### src/rtl/id_ex_stage_pkg.sv
`default_nettype none
// ============================================================================
// Module   : id_ex_stage_pkg
// Purpose  : Shared constants for the ID/EX pipeline register: control-bundle
//            bit positions, opcode encodings and operand-usage helpers.
// Revision : 1.0 - initial release
// ============================================================================
package id_ex_stage_pkg;

  // Width of the decoded control bundle
  localparam int CTRL_W = 8;

  // Bit positions inside the control bundle
  localparam int ALUSRC   = 7;
  localparam int MEMTOREG = 6;
  localparam int REGWRITE = 5;
  localparam int MEMREAD  = 4;
  localparam int MEMWRITE = 3;
  localparam int BRANCH   = 2;
  localparam int ALUOP1   = 1;
  localparam int ALUOP0   = 0;

  // Opcodes that matter for operand-usage qualification
  typedef enum logic [6:0] {
    OP_R_TYPE = 7'b0110011,
    OP_LOAD   = 7'b0000011,
    OP_STORE  = 7'b0100011,
    OP_BRANCH = 7'b1100011,
    OP_LUI    = 7'b0110111,
    OP_AUIPC  = 7'b0010111,
    OP_JAL    = 7'b1101111
  } opcode_e;

  // Only LUI, AUIPC and JAL ignore rs1
  function automatic logic uses_rs1(input logic [6:0] op);
    return !((op == OP_LUI) || (op == OP_AUIPC) || (op == OP_JAL));
  endfunction

  // Only R-type, stores and branches read rs2; elsewhere those bits are immediate
  function automatic logic uses_rs2(input logic [6:0] op);
    return (op == OP_R_TYPE) || (op == OP_STORE) || (op == OP_BRANCH);
  endfunction

endpackage
`default_nettype wire

### src/rtl/id_ex_stage_if.sv
`default_nettype none
// ============================================================================
// Module   : id_ex_stage_if
// Purpose  : Bundle of ID-side inputs and EX-side outputs of the ID/EX stage.
//            master = surrounding pipeline, slave = the stage itself.
// Revision : 1.0 - initial release
// ============================================================================
interface id_ex_stage_if
  import id_ex_stage_pkg::*;
#(
  parameter int XLEN  = 32,
  parameter int RA_W  = 5,
  parameter int CNT_W = 16
) ();

  // ID side
  logic              valid_in;
  logic [6:0]        opcode_in;
  logic [CTRL_W-1:0] ctrl_in;
  logic [RA_W-1:0]   rs1_in;
  logic [RA_W-1:0]   rs2_in;
  logic [RA_W-1:0]   rd_in;
  logic [XLEN-1:0]   rs1_data_in;
  logic [XLEN-1:0]   rs2_data_in;
  logic [XLEN-1:0]   imm_in;
  logic [XLEN-1:0]   pc_in;
  logic [3:0]        funct_in;
  logic              flush_in;
  logic              hold_in;

  // EX side
  logic              valid_out;
  logic [CTRL_W-1:0] ctrl_out;
  logic [RA_W-1:0]   rs1_out;
  logic [RA_W-1:0]   rs2_out;
  logic [RA_W-1:0]   rd_out;
  logic [XLEN-1:0]   rs1_data_out;
  logic [XLEN-1:0]   rs2_data_out;
  logic [XLEN-1:0]   imm_out;
  logic [XLEN-1:0]   pc_out;
  logic [3:0]        funct_out;
  logic              stall_out;
  logic [CNT_W-1:0]  stall_count;

  modport master (
    output valid_in, opcode_in, ctrl_in, rs1_in, rs2_in, rd_in,
           rs1_data_in, rs2_data_in, imm_in, pc_in, funct_in,
           flush_in, hold_in,
    input  valid_out, ctrl_out, rs1_out, rs2_out, rd_out,
           rs1_data_out, rs2_data_out, imm_out, pc_out, funct_out,
           stall_out, stall_count
  );

  modport slave (
    input  valid_in, opcode_in, ctrl_in, rs1_in, rs2_in, rd_in,
           rs1_data_in, rs2_data_in, imm_in, pc_in, funct_in,
           flush_in, hold_in,
    output valid_out, ctrl_out, rs1_out, rs2_out, rd_out,
           rs1_data_out, rs2_data_out, imm_out, pc_out, funct_out,
           stall_out, stall_count
  );

endinterface
`default_nettype wire

### src/rtl/id_ex_stage_hazard_detect.sv
`default_nettype none
// ============================================================================
// Module   : id_ex_stage_hazard_detect
// Purpose  : Combinational load-use hazard check between the instruction in
//            ID and a load sitting in EX. Writes to x0 never hazard.
// Revision : 1.0 - initial release
// ============================================================================
module id_ex_stage_hazard_detect
  import id_ex_stage_pkg::*;
#(
  parameter int RA_W = 5
) (
  input  logic            id_valid,
  input  logic [6:0]      id_opcode,
  input  logic [RA_W-1:0] id_rs1,
  input  logic [RA_W-1:0] id_rs2,
  input  logic            ex_valid,
  input  logic            ex_mem_read,
  input  logic [RA_W-1:0] ex_rd,
  output logic            haz
);

  logic ex_load;
  logic rs1_hit;
  logic rs2_hit;

  // A real load in EX with a non-zero destination is the only producer we wait on
  assign ex_load = ex_valid & ex_mem_read & (ex_rd != '0);

  // Only operands the ID instruction actually reads can create a dependency
  assign rs1_hit = uses_rs1(id_opcode) & (id_rs1 == ex_rd);
  assign rs2_hit = uses_rs2(id_opcode) & (id_rs2 == ex_rd);

  assign haz = ex_load & id_valid & (rs1_hit | rs2_hit);

endmodule
`default_nettype wire

### src/rtl/id_ex_stage.sv
`default_nettype none
// ============================================================================
// Module   : id_ex_stage
// Purpose  : ID/EX pipeline register. Latches the control bundle and datapath
//            fields, inserts one bubble per load-use hazard, honours flush and
//            hold, and counts inserted bubbles with a saturating counter.
// Revision : 1.0 - initial release
// ============================================================================
module id_ex_stage
  import id_ex_stage_pkg::*;
#(
  parameter int XLEN  = 32,
  parameter int RA_W  = 5,
  parameter int CNT_W = 16
) (
  input  logic         clk,
  input  logic         rst,
  id_ex_stage_if.slave bus
);

  logic              ex_valid;
  logic [CTRL_W-1:0] ex_ctrl;
  logic [RA_W-1:0]   ex_rs1;
  logic [RA_W-1:0]   ex_rs2;
  logic [RA_W-1:0]   ex_rd;
  logic [XLEN-1:0]   ex_rs1_data;
  logic [XLEN-1:0]   ex_rs2_data;
  logic [XLEN-1:0]   ex_imm;
  logic [XLEN-1:0]   ex_pc;
  logic [3:0]        ex_funct;
  logic [CNT_W-1:0]  stall_cnt;

  logic haz;
  logic stall;
  logic advance;
  logic bubble;

  id_ex_stage_hazard_detect #(
    .RA_W (RA_W)
  ) u_hazard (
    .id_valid    (bus.valid_in),
    .id_opcode   (bus.opcode_in),
    .id_rs1      (bus.rs1_in),
    .id_rs2      (bus.rs2_in),
    .ex_valid    (ex_valid),
    .ex_mem_read (ex_ctrl[MEMREAD]),
    .ex_rd       (ex_rd),
    .haz         (haz)
  );

  // Flush outranks hold; a hazard only stalls the front end when neither applies
  assign stall   = haz & ~bus.flush_in & ~bus.hold_in;
  assign advance = bus.flush_in | ~bus.hold_in;
  assign bubble  = bus.flush_in | haz;

  // Pipeline register: reset, then flush / hold / hazard bubble / normal load
  always_ff @(posedge clk) begin
    if (rst) begin
      ex_valid    <= 1'b0;
      ex_ctrl     <= '0;
      ex_rs1      <= '0;
      ex_rs2      <= '0;
      ex_rd       <= '0;
      ex_rs1_data <= '0;
      ex_rs2_data <= '0;
      ex_imm      <= '0;
      ex_pc       <= '0;
      ex_funct    <= '0;
      stall_cnt   <= '0;
    end else if (advance) begin
      // Datapath fields always follow ID; they are don't-care inside a bubble
      ex_rs1      <= bus.rs1_in;
      ex_rs2      <= bus.rs2_in;
      ex_rd       <= bus.rd_in;
      ex_rs1_data <= bus.rs1_data_in;
      ex_rs2_data <= bus.rs2_data_in;
      ex_imm      <= bus.imm_in;
      ex_pc       <= bus.pc_in;
      ex_funct    <= bus.funct_in;
      if (bubble) begin
        ex_valid <= 1'b0;
        ex_ctrl  <= '0;
      end else begin
        ex_valid <= bus.valid_in;
        // Gating on valid keeps undriven control bits from an idle ID out of EX
        ex_ctrl  <= bus.valid_in ? bus.ctrl_in : '0;
      end
      if (stall && (stall_cnt != {CNT_W{1'b1}})) begin
        stall_cnt <= stall_cnt + CNT_W'(1);
      end
    end
  end

  assign bus.valid_out    = ex_valid;
  assign bus.ctrl_out     = ex_ctrl;
  assign bus.rs1_out      = ex_rs1;
  assign bus.rs2_out      = ex_rs2;
  assign bus.rd_out       = ex_rd;
  assign bus.rs1_data_out = ex_rs1_data;
  assign bus.rs2_data_out = ex_rs2_data;
  assign bus.imm_out      = ex_imm;
  assign bus.pc_out       = ex_pc;
  assign bus.funct_out    = ex_funct;
  assign bus.stall_out    = stall;
  assign bus.stall_count  = stall_cnt;

endmodule
`default_nettype wire

### src/flat_wrapper.sv
// flat-port wrapper written by rule: the top's interface ports become plain ports
module id_ex_stage_flat import id_ex_stage_pkg::*;
#(
  parameter int XLEN  = 32,
  parameter int RA_W  = 5,
  parameter int CNT_W = 16
)
  (clk, rst, bus_valid_in, bus_opcode_in, bus_ctrl_in, bus_rs1_in, bus_rs2_in, bus_rd_in, bus_rs1_data_in, bus_rs2_data_in, bus_imm_in, bus_pc_in, bus_funct_in, bus_flush_in, bus_hold_in, bus_valid_out, bus_ctrl_out, bus_rs1_out, bus_rs2_out, bus_rd_out, bus_rs1_data_out, bus_rs2_data_out, bus_imm_out, bus_pc_out, bus_funct_out, bus_stall_out, bus_stall_count);
  id_ex_stage_if #(.XLEN(XLEN), .RA_W(RA_W), .CNT_W(CNT_W)) bus_i ();
  input  logic clk;
  input  logic rst;
  input wire logic [$bits(bus_i.valid_in)-1:0] bus_valid_in;
  input wire logic [$bits(bus_i.opcode_in)-1:0] bus_opcode_in;
  input wire logic [$bits(bus_i.ctrl_in)-1:0] bus_ctrl_in;
  input wire logic [$bits(bus_i.rs1_in)-1:0] bus_rs1_in;
  input wire logic [$bits(bus_i.rs2_in)-1:0] bus_rs2_in;
  input wire logic [$bits(bus_i.rd_in)-1:0] bus_rd_in;
  input wire logic [$bits(bus_i.rs1_data_in)-1:0] bus_rs1_data_in;
  input wire logic [$bits(bus_i.rs2_data_in)-1:0] bus_rs2_data_in;
  input wire logic [$bits(bus_i.imm_in)-1:0] bus_imm_in;
  input wire logic [$bits(bus_i.pc_in)-1:0] bus_pc_in;
  input wire logic [$bits(bus_i.funct_in)-1:0] bus_funct_in;
  input wire logic [$bits(bus_i.flush_in)-1:0] bus_flush_in;
  input wire logic [$bits(bus_i.hold_in)-1:0] bus_hold_in;
  output wire logic [$bits(bus_i.valid_out)-1:0] bus_valid_out;
  output wire logic [$bits(bus_i.ctrl_out)-1:0] bus_ctrl_out;
  output wire logic [$bits(bus_i.rs1_out)-1:0] bus_rs1_out;
  output wire logic [$bits(bus_i.rs2_out)-1:0] bus_rs2_out;
  output wire logic [$bits(bus_i.rd_out)-1:0] bus_rd_out;
  output wire logic [$bits(bus_i.rs1_data_out)-1:0] bus_rs1_data_out;
  output wire logic [$bits(bus_i.rs2_data_out)-1:0] bus_rs2_data_out;
  output wire logic [$bits(bus_i.imm_out)-1:0] bus_imm_out;
  output wire logic [$bits(bus_i.pc_out)-1:0] bus_pc_out;
  output wire logic [$bits(bus_i.funct_out)-1:0] bus_funct_out;
  output wire logic [$bits(bus_i.stall_out)-1:0] bus_stall_out;
  output wire logic [$bits(bus_i.stall_count)-1:0] bus_stall_count;
  assign bus_i.valid_in = bus_valid_in;
  assign bus_i.opcode_in = bus_opcode_in;
  assign bus_i.ctrl_in = bus_ctrl_in;
  assign bus_i.rs1_in = bus_rs1_in;
  assign bus_i.rs2_in = bus_rs2_in;
  assign bus_i.rd_in = bus_rd_in;
  assign bus_i.rs1_data_in = bus_rs1_data_in;
  assign bus_i.rs2_data_in = bus_rs2_data_in;
  assign bus_i.imm_in = bus_imm_in;
  assign bus_i.pc_in = bus_pc_in;
  assign bus_i.funct_in = bus_funct_in;
  assign bus_i.flush_in = bus_flush_in;
  assign bus_i.hold_in = bus_hold_in;
  assign bus_valid_out = bus_i.valid_out;
  assign bus_ctrl_out = bus_i.ctrl_out;
  assign bus_rs1_out = bus_i.rs1_out;
  assign bus_rs2_out = bus_i.rs2_out;
  assign bus_rd_out = bus_i.rd_out;
  assign bus_rs1_data_out = bus_i.rs1_data_out;
  assign bus_rs2_data_out = bus_i.rs2_data_out;
  assign bus_imm_out = bus_i.imm_out;
  assign bus_pc_out = bus_i.pc_out;
  assign bus_funct_out = bus_i.funct_out;
  assign bus_stall_out = bus_i.stall_out;
  assign bus_stall_count = bus_i.stall_count;
  id_ex_stage #(.XLEN(XLEN), .RA_W(RA_W), .CNT_W(CNT_W)) u_core (.clk(clk), .rst(rst), .bus(bus_i));
endmodule
### config.mk
export PLATFORM = asap7
export DESIGN_NAME = id_ex_stage_flat
export DESIGN_NICKNAME = d
export VERILOG_FILES = /design/src/rtl/id_ex_stage_pkg.sv /design/src/rtl/id_ex_stage_if.sv /design/src/rtl/id_ex_stage_hazard_detect.sv /design/src/rtl/id_ex_stage.sv /design/src/flat_wrapper.sv
export SDC_FILE = /design/constraint.sdc
export NUM_CORES = 1
export LEC_CHECK = 0
export BUFFER_PORTS_ARGS = -buffer_cell BUFx2_ASAP7_75t_R
export CELL_PAD_IN_SITES_DETAIL_PLACEMENT = 1
export CELL_PAD_IN_SITES_GLOBAL_PLACEMENT = 1
export CORE_UTILIZATION = 34
export CORNER = BC
export DETAILED_ROUTE_END_ITERATION = 12
export PLACE_DENSITY_LB_ADDON = 0.3
export SLEW_MARGIN = 20
export SYNTH_ARGS = -nofsm -noshare
export SYNTH_HDL_FRONTEND = slang
export SYNTH_SLANG_ARGS = --single-unit
### constraint.sdc
# times in ps, capacitances in fF
create_clock -name clk -period 250 [get_ports clk]
set_clock_uncertainty 20 [all_clocks]
set_input_delay 25 -clock clk [delete_from_list [all_inputs] [get_ports clk]]
set_output_delay 25 -clock clk [all_outputs]
set_load 5 [all_outputs]
==> run summary, run 1 <==
library cells used by synthesis - 28
YS warnings - 1
Worst Setup Start Kind - register
fill count - 2431
Setup crit end kind - output port
Die ar. - 382 sq um
Final Hold Fails - 0
Skew-Pair Late Insertion Delay - 65 ps
fin worst setup slack - -27.0 ps
PortBufs - 339
1st-pass router iterations - 6
power per cell area - 16200 nW/um^2
mapped cell area - 105 sq um
final HPWL from detailed placement - 2260 microns
r2r startpoint - u_core.bus.rd_out[1]
WL M3 - 2270 microns
post-route ant nets - 0
Crit Path Category - register to output port
grt total ovfl - 0
num ports - 340
Hold Crit Class - primary input to register
Switching Share - 30.5%
clock share of power - 34.6%
total power - 2.83 mW
internal power - 1.96 mW
Row Count - 64
HP Start - bus_ctrl_in[3]
WP data required - 205 ps
P_sw - 0.861 mW
vias in the first global route - 10000
Multi-input gate area - 42.1 sq um
RSZ-0062 raised after global routing - yes
DIE WIDTH - 19.5 microns
clk slew on worst S/H paths - 15 ps
Crit Path Max Fanout - 4
CTS Buffer Depth - 2
number of CTS-inserted buffers - 17
CTS tree - built
Total GRT Usage - 11.4%
Highest Clock Rate - 3610 MHz
Core Area - 302 sq um
Synth Net Count - 982
Post-Route Setup TNS - -30.3 ps
Peak supply drop - 0.00491 V
TritonCTS Sinks - 172
Iter 0 DRT Violations - 314
M2 Wirelength - 1470 microns
Reg power frac - 39.8%
Mapped Cells - 815
ant diodes - 0
per-cell routed wire length - 2.51 microns
via/cell ratio - 6.61
root buffer cell - BUFx4
die span in y - 19.5 microns
syn avg cell area - 0.128 sq um
violated checks - negative setup slack
headroom to the max-slew limit - 32.4%
outcome - complete, but fails checks
final core occ - 57.9%
M4 WL post-DR - 430 microns
area delta synth->final - 67.2%
max_cap viols - 0
Critical path origin - u_core.bus.rd_out[2]
sequential fraction of the synthesis area - 47.9%
final setup fails - 2
global-route wire length before repair - 5510 microns
fin crit share - 111%
nets - 1794
CP Data Arrival Time - 232 ps
DRT Wirelength - 4440 microns
fraction of layout cells with a size suffix above 1 - 65.8%
Comb power frac - 25.7%
fin. max-slew vios - 0
FF/Latch Area - 50.2 sq um
pre-CTS WS - 3.25 ps
synthesized flop and latch total - 172
Leak - 103 nW
Initial Util - 34.6%
Placer Congestion - 0.576
Worst Tran Pin Value - 216 ps
Post-route DRC - 0
largest net degree at the start of global routing - 110
min Tclk post-route - 277 ps
routed vias - 11700
# H-tree levels - 4
==> cell usage after synthesis <==
cell type  instances  share of area, %
AND2x2             4              0.33
AND3x1             5              0.42
AND5x1             5              0.56
AND5x2             1              0.28
AO211x2            1              0.22
AO21x1           158                13
AO21x2             1             0.098
AO31x2             1              0.22
AO32x1             8              0.89
AOI211x1           4              0.67
AOI21x1            3              0.33
BUFx2             69               4.8
BUFx6f             1              0.14
DFFHQNx1         172                48
INVx1            180               7.5
NAND2x1            5              0.42
NOR2x1             8              0.67
NOR3x2             1              0.28
OA211x2          149                17
OA21x2             4              0.39
OAI21x1            1              0.11
OR2x2              1             0.084
OR3x1              9              0.75
OR3x2              1             0.098
OR4x1              6              0.59
OR4x2              2              0.22
OR5x1              4              0.45
XNOR2x2           11               1.7
==> cell families after synthesis <==
group	Yosys count	share of synthesized area (%)
compound gates	330	32.8
buf+inv	250	12.5
flops	172	47.9
simple gates	52	5.14
xor+xnor	11	1.69
==> sequential cells by signal (all words and copies together) (netlist names), 8 cells and up <==
register                 flops
u_core.bus.rs1_data_out     32
u_core.bus.imm_out          32
u_core.bus.pc_out           32
u_core.bus.ctrl_out          8
u_core.bus.stall_count      16
u_core.bus.rs2_data_out     32
==> cell usage in the layout, fill, tap and decap left out, types with 5 or more instances in the layout <==
cell,instances
AO21x1,158
BUFx10,16
XNOR2x2,11
DFFHQNx1,172
BUFx2,825
AND3x1,5
NOR2x1,7
INVx1,178
OR3x1,9
AO32x1,8
OR4x1,6
BUFx3,29
BUFx6f,7
OA211x2,149
==> per-layer routing <==
layer	vias to the layer above	part of all wire, %	track usage (%)
M7	-	0	0
M4	244	9.7	4.63
M6	0	0	0
M2	6226	33	23.8
M3	820	51	22.9
M5	0	6.1	4.35
M1	4392	-	-
==> power by group through the flow <==
stage	logic, mW	registers [mW]	clock network [mW]
floorplan	0.354	1.15	0
global placement	0.517	1.15	0
detailed placement	0.518	1.15	0
CTS	0.616	1.12	0.978
global route	0.747	1.13	1.01
finish	0.725	1.12	0.977
==> worst max-delay path, cell delays in order (launching register included) <==
cell and delay (ps):
DFFHQNx1 47, XNOR2x2 28, OR5x1 34, AO21x2 21
AND2x4 16, NOR2x2 7, BUFx6f 14
==> cell type report <==
| class | instances | share of cell area (%) |
|---|---|---|
| Clock buffer | 19 | 2.24 |
| Sequential cell | 172 | 28.7 |
| Clock inverter | 13 | 1.43 |
| Multi-Input combinational cell | 393 | 24.1 |
| Tap cell | 128 | 2.13 |
| Inverter | 180 | 4.53 |
| Timing Repair Buffer | 863 | 36.9 |
==> through the flow <==
| stage | hold WS, ps | cell area (sq um) | instances |
|---|---|---|---|
| 6_report | 2.42 | 175 | 1768 |
| 5_1_grt | 0.111 | 175 | 1768 |
| 4_1_cts | -27.9 | 157 | 1534 |
| 3_5_place_dp | 16.5 | 131 | 1239 |
| 3_3_place_gp | 16.3 | 131 | 1239 |
| 2_1_floorplan | 7.62 | 105 | 815 |
==> final timing paths <==
kind                                                   end  slack (ps)  cells past startpoint
worst max register to register  u_core.bus.stall_count[13]          -3                      8
worst min-delay path                u_core.bus.ctrl_out[3]           2                      6
worst max-delay path                         bus_stall_out         -27                      6
worst min register to register  u_core.bus.stall_count[15]          16                      1
==> what timing repair did <==
action / in CTS / in global routing
pin swaps: 11 / 7
hold buffers: 257 / 231
setup endpoints to repair: 1 / 12
hold endpoints to repair: 165 / 79
setup buffers: 6 / 3
gates resized for setup: 6 / 2
Power figures use the tool's default switching activity.
==> inputs of run 2 (changes only) <==
--- a/config.mk
+++ b/config.mk
@@ -12,7 +12,7 @@
 export CORNER = BC
 export DETAILED_ROUTE_END_ITERATION = 12
 export PLACE_DENSITY_LB_ADDON = 0.3
-export SLEW_MARGIN = 20
+export REMOVE_ABC_BUFFERS = 1
 export SYNTH_ARGS = -nofsm -noshare
 export SYNTH_HDL_FRONTEND = slang
 export SYNTH_SLANG_ARGS = --single-unit
==> constraint.sdc (replaced) <==
# times in ps, capacitances in fF
create_clock -name clk -period 250 [get_ports clk]
set_clock_uncertainty 20 [all_clocks]
set_input_delay 37.5 -clock clk [delete_from_list [all_inputs] [get_ports clk]]
set_output_delay 37.5 -clock clk [all_outputs]
set_load 5 [all_outputs]
==> run summary, run 2 (synthesis results as in run 1) <==
outcome - complete, but fails checks
violated checks - negative setup slack
headroom to the max-slew limit - 66.1%
Highest Clock Rate - 3440 MHz
final core occ - 54.1%
Post-Route Setup TNS - -42.4 ps
WP data required - 193 ps
Final Hold Fails - 0
largest net degree at the start of global routing - 67
per-cell routed wire length - 2.35 microns
TritonCTS Sinks - 172
Worst Tran Pin Value - 108 ps
Row Count - 64
area delta synth->final - 56.4%
DIE WIDTH - 19.5 microns
r2r startpoint - u_core.bus.rd_out[2]
fin worst setup slack - -40.8 ps
commonest non-fill, non-tap cell in the layout - BUFx2
RSZ-0062 raised after global routing - yes
max_cap viols - 0
grt total ovfl - 0
1st-pass router iterations - 4
final HPWL from detailed placement - 2250 microns
Core Area - 302 sq um
Hold Crit Class - primary input to register
CTS tree - built
DRT Wirelength - 3810 microns
Reg2Reg Depth - 8
power per cell area - 17300 nW/um^2
flop-to-flop setup slack - -1 ps
Die ar. - 382 sq um
Crit Path Category - register to output port
num ports - 340
global-route wire length before repair - 5350 microns
Leak - 96.2 nW
via/cell ratio - 6.61
CP Data Arrival Time - 233 ps
# H-tree levels - 4
fraction of layout cells with a size suffix above 1 - 62.4%
vias in the first global route - 10100
PortBufs - 339
worst hold slack - 2.38 ps
total power - 2.82 mW
fin crit share - 116%
routed vias - 10700
Post-route DRC - 0
number of CTS-inserted buffers - 17
Placer Congestion - 0.572
final setup fails - 3
Setup crit end kind - output port
Initial Util - 34.6%
Worst Setup Start Kind - register
clk slew on worst S/H paths - 14 ps
Skew-Pair Late Insertion Delay - 65 ps
reg-to-reg endpoint - u_core.bus.stall_count[5]
Iter 0 DRT Violations - 257
min Tclk post-route - 291 ps
pre-CTS WS - -0.370 ps
most frequent cells in the layout - BUFx2 (662), INVx1 (178), DFFHQNx1 (172)
die span in y - 19.5 microns
Peak supply drop - 0.00594 V
Crit Path Max Fanout - 4
nets - 1644
Critical path origin - u_core.bus.rd_out[2]
post-route ant nets - 0
root buffer cell - BUFx4
ant diodes - 0
CTS Buffer Depth - 2
Total GRT Usage - 11.0%
fin. max-slew vios - 0
CP Capture Point - bus_stall_out
-- run 2: cell types whose count changed in the layout (fill, tap and decap cells not counted), moves of 2 or more --
cell          delta
CKINVDCx6p67     -2
INVx5            +3
INVx3            -2
INVx6            -3
BUFx3           +15
BUFx2          -163
-- run 2: area by class of cell --
type                       count  area, sq um
clock inverter                 7        0.948
timing repair buffer         712         53.1
fill                        2287          139
tap                          128         3.73
inverter                     180         7.92
multi-input combinational    394         42.5
clock buffer                  25         5.29
sequential                   172         50.2
-- run 2: metal layers --
layer / vias up / GRT usage (%) / wire length (microns)
M5: 0 / 4.00 / 182
M4: 192 / 6.46 / 485
M3: 751 / 21.7 / 1860
M1: 4095 / - / -
M7: - / 0 / 0
M2: 5651 / 21.8 / 1280
M6: 0 / 0 / 0
-- run 2: timing repair --
| action | in CTS | in global routing |
|---|---|---|
| pin swaps | 8 | 14 |
| endpoints found under the hold margin | 163 | 41 |
| gates resized for setup | 6 | 2 |
| cloned | 0 | 2 |
| setup endpoints to repair | 1 | 20 |
| hold buffers | 259 | 64 |
| setup buffers | 6 | 9 |
-- run 2: critical path: stages, from the launching register on --
cell and delay (ps):
DFFHQNx1 48, XNOR2x2 28, OR5x1 32, AO21x2 21
AND2x4 15, NOR2x1 7, BUFx3 17
-- run 2: worst min-delay path by stage --
stage,start,endpoint,slack [ps],depth (start not counted)
final,bus_rs1_data_in[23],u_core.bus.rs1_data_out[23],2,4
after global routing,bus_rs1_data_in[23],u_core.bus.rs1_data_out[23],-0.004,4
after CTS,bus_imm_in[27],u_core.bus.imm_out[27],-14,3
after detailed placement,u_core.bus.stall_count[15],u_core.bus.stall_count[15],16,1
after global placement,u_core.bus.stall_count[15],u_core.bus.stall_count[15],16,1
after floorplan,rst,u_core.bus.stall_count[15],12,1
-- run 2: where the power goes --
| group | internal [mW] | switching (mW) | leakage [nW] |
|---|---|---|---|
| sequential | 1.10 | 0.0224 | 27.6 |
| clock | 0.615 | 0.446 | 5.66 |
| combinational | 0.321 | 0.319 | 63.0 |
| total | 2.04 | 0.788 | 96.2 |
-- run 2: stage by stage --
step | std cells | cell area, sq um
after detailed placement | 1247 | 132
after global routing | 1618 | 164
final | 1618 | 164
after CTS | 1544 | 158
after floorplan | 745 | 99.5
after global placement | 1247 | 132
==> inputs of run 3 (changes only) <==
--- a/config.mk
+++ b/config.mk
@@ -6,6 +6,7 @@
 export NUM_CORES = 1
 export LEC_CHECK = 0
 export BUFFER_PORTS_ARGS = -buffer_cell BUFx2_ASAP7_75t_R
+export CAP_MARGIN = 20
 export CELL_PAD_IN_SITES_DETAIL_PLACEMENT = 1
 export CELL_PAD_IN_SITES_GLOBAL_PLACEMENT = 1
 export CORE_UTILIZATION = 34
@@ -15,4 +16,6 @@
 export REMOVE_ABC_BUFFERS = 1
 export SYNTH_ARGS = -nofsm -noshare
 export SYNTH_HDL_FRONTEND = slang
+export SYNTH_HIERARCHICAL = 1
+export SYNTH_MINIMUM_KEEP_SIZE = 0
 export SYNTH_SLANG_ARGS = --single-unit
==> run summary, run 3 <==
fill count - 2423
max_cap viols - 0
num ports - 340
Crit Path Category - register to output port
Post-route DRC - 0
Commonest cells post-synth - INVx1 (179), DFFHQNx1 (172), NAND2x1 (153)
top-area cell type share of the netlist area - 47.8%
root buffer cell - BUFx4
commonest non-fill, non-tap cell in the layout - BUFx2
die span in y - 19.6 microns
Worst Tran Pin Value - 156 ps
sequential fraction of the synthesis area - 47.8%
library cells used by synthesis - 29
Setup crit end kind - output port
ys async rst share - 0%
FF/Latch Area - 50.2 sq um
post-route ant nets - 0
# H-tree levels - 4
clk slew on worst S/H paths - 15 ps
mapped cell area - 105 sq um
global-route wire length before repair - 5140 microns
TritonCTS Sinks - 172
vias in the first global route - 10000
Hold Crit Class - primary input to register
WP data required - 193 ps
Post-Route Setup TNS - -557 ps
CP Data Arrival Time - 243 ps
nets - 1796
number of CTS-inserted buffers - 17
1st-pass router iterations - 4
Mapped Cells - 818
CTS tree - built
syn avg cell area - 0.128 sq um
headroom to the max-slew limit - 51.2%
Iter 0 DRT Violations - 249
power per cell area - 16700 nW/um^2
YS warnings - 34
P_sw - 0.793 mW
Crit Path Max Fanout - 4
Row Count - 64
post-synth top area cell - DFFHQNx1
final setup fails - 24
largest family of logic cells by synthesized area - compound AO/OA/AOI/OAI gates
worst hold slack - 2.08 ps
via/cell ratio - 6.18
outcome - complete, but fails checks
pre-CTS WS - -23.0 ps
Reg power frac - 39.3%
CTS Buffer Depth - 2
most frequent cell after synthesis - INVx1
Multi-input gate area - 43.6 sq um
ant diodes - 0
grt total ovfl - 0
min Tclk post-route - 300 ps
Die ar. - 383 sq um
Leak - 110 nW
total power - 2.93 mW
Total GRT Usage - 10.5%
fin worst setup slack - -50.1 ps
Placer Congestion - 0.565
RSZ-0062 raised after global routing - yes
adder-cell area share of the yosys netlist - 0%
Worst Setup Start Kind - register
clock share of power - 37.9%
most frequent cells in the layout - BUFx2 (806), INVx1 (173), DFFHQNx1 (172)
Highest Clock Rate - 3330 MHz
XOR/XNOR share of the synthesized area - 1.56%
area delta synth->final - 67.3%
ys flop type - DFFHQNx1
Peak supply drop - 0.00519 V
DIE WIDTH - 19.6 microns
Skew-Pair Late Insertion Delay - 64 ps
fin. max-slew vios - 0
synthesized flop and latch total - 172
fraction of layout cells with a size suffix above 1 - 65.0%
Compound-Gate Fraction of Synth Area - 19.6%
Switching Share - 27.0%
fin crit share - 120%
Synth area leaders - DFFHQNx1 (48%), OA211x2 (17%), NAND2x1 (13%)
simple logic cell fraction of the synthesized area - 19.4%
Initial Util - 34.7%
Core Area - 302 sq um
Final Hold Fails - 0
per-cell routed wire length - 2.24 microns
violated checks - negative setup slack
Comb power frac - 22.8%
DRT Wirelength - 3970 microns
final HPWL from detailed placement - 2060 microns
PortBufs - 339
internal power - 2.14 mW
largest net degree at the start of global routing - 108
routed vias - 10900
## run 3: cell types whose count changed after synthesis, moves of 5 or more
cell,previous run,this run
XNOR2x2,11,3
AND2x2,4,10
BUFx2,69,54
AO21x1,158,12
XOR2x2,0,5
AND3x1,5,12
NAND2x1,5,153
## run 3: through the flow
step / cell area, sq um / utilization [%] / instances
global placement: 133 / 44.1 / 1265
finish: 175 / 58.0 / 1768
floorplan: 101 / - / 761
detailed placement: 133 / 44.1 / 1265
CTS: 160 / 52.8 / 1563
global route: 175 / 58.0 / 1768
## run 3: power groups by stage
stage | clock [mW] | sequential (mW) | combinational, mW
6_report | 1.11 | 1.15 | 0.668
5_1_grt | 1.15 | 1.16 | 0.690
4_1_cts | 1.12 | 1.15 | 0.570
3_5_place_dp | 0 | 1.18 | 0.469
3_3_place_gp | 0 | 1.18 | 0.467
2_1_floorplan | 0 | 1.17 | 0.370
## run 3: repair_timing
action / in CTS / in global routing
resized for setup: 15 / 9
setup endpoints to repair: 25 / 25
endpoints found under the hold margin: 161 / 69
pin swaps: 12 / 9
hold buffers: 263 / 204
setup buffers: 6 / 3
## run 3: final cells by class
cell class                 instances  share of cell area [%]
timing repair buffer             849                    36.3
sequential                       172                    28.6
multi-input combinational        410                    24.8
inverter                         179                    4.53
clock buffer                      26                    3.41
tap                              128                    2.13
clock inverter                     4                   0.199
## run 3: kinds of logic after synthesis
| family | Yosys count |
|---|---|
| buf+inv | 236 |
| xor+xnor | 10 |
| simple gates | 222 |
| flops | 172 |
| compound gates | 178 |
## run 3: critical path, cell delays in order, from the launching register on
cell and delay [ps]:
DFFHQNx1 41, INVx2 14, XNOR2x1 17, AND5x1 26, AND5x1 27, OA21x2 21, NAND2x2 8, INVx2 9
BUFx6f 14
## run 3: worst paths after layout
path                                                 from                         to  slack, ps  cells after the start
worst max-delay path                 u_core/bus.rd_out[0]              bus_stall_out        -50                      8
worst max register to register       u_core/bus.rd_out[0]  u_core/bus.stall_count[6]        -31                     12
worst min register to register  u_core/bus.stall_count[4]  u_core/bus.stall_count[4]         20                      1
worst min-delay path                       bus_ctrl_in[4]     u_core/bus.ctrl_out[4]          2                      5
## run 3: routing by layer
layer / global-route usage (%) / vias to the layer above / routed length (microns)
M1: - / 4271 / -
M2: 20.2 / 5807 / 1370
M3: 20.6 / 649 / 2020
M4: 5.66 / 205 / 371
M5: 5.01 / 0 / 204
M6: 0 / 0 / 0
M7: 0 / - / 0
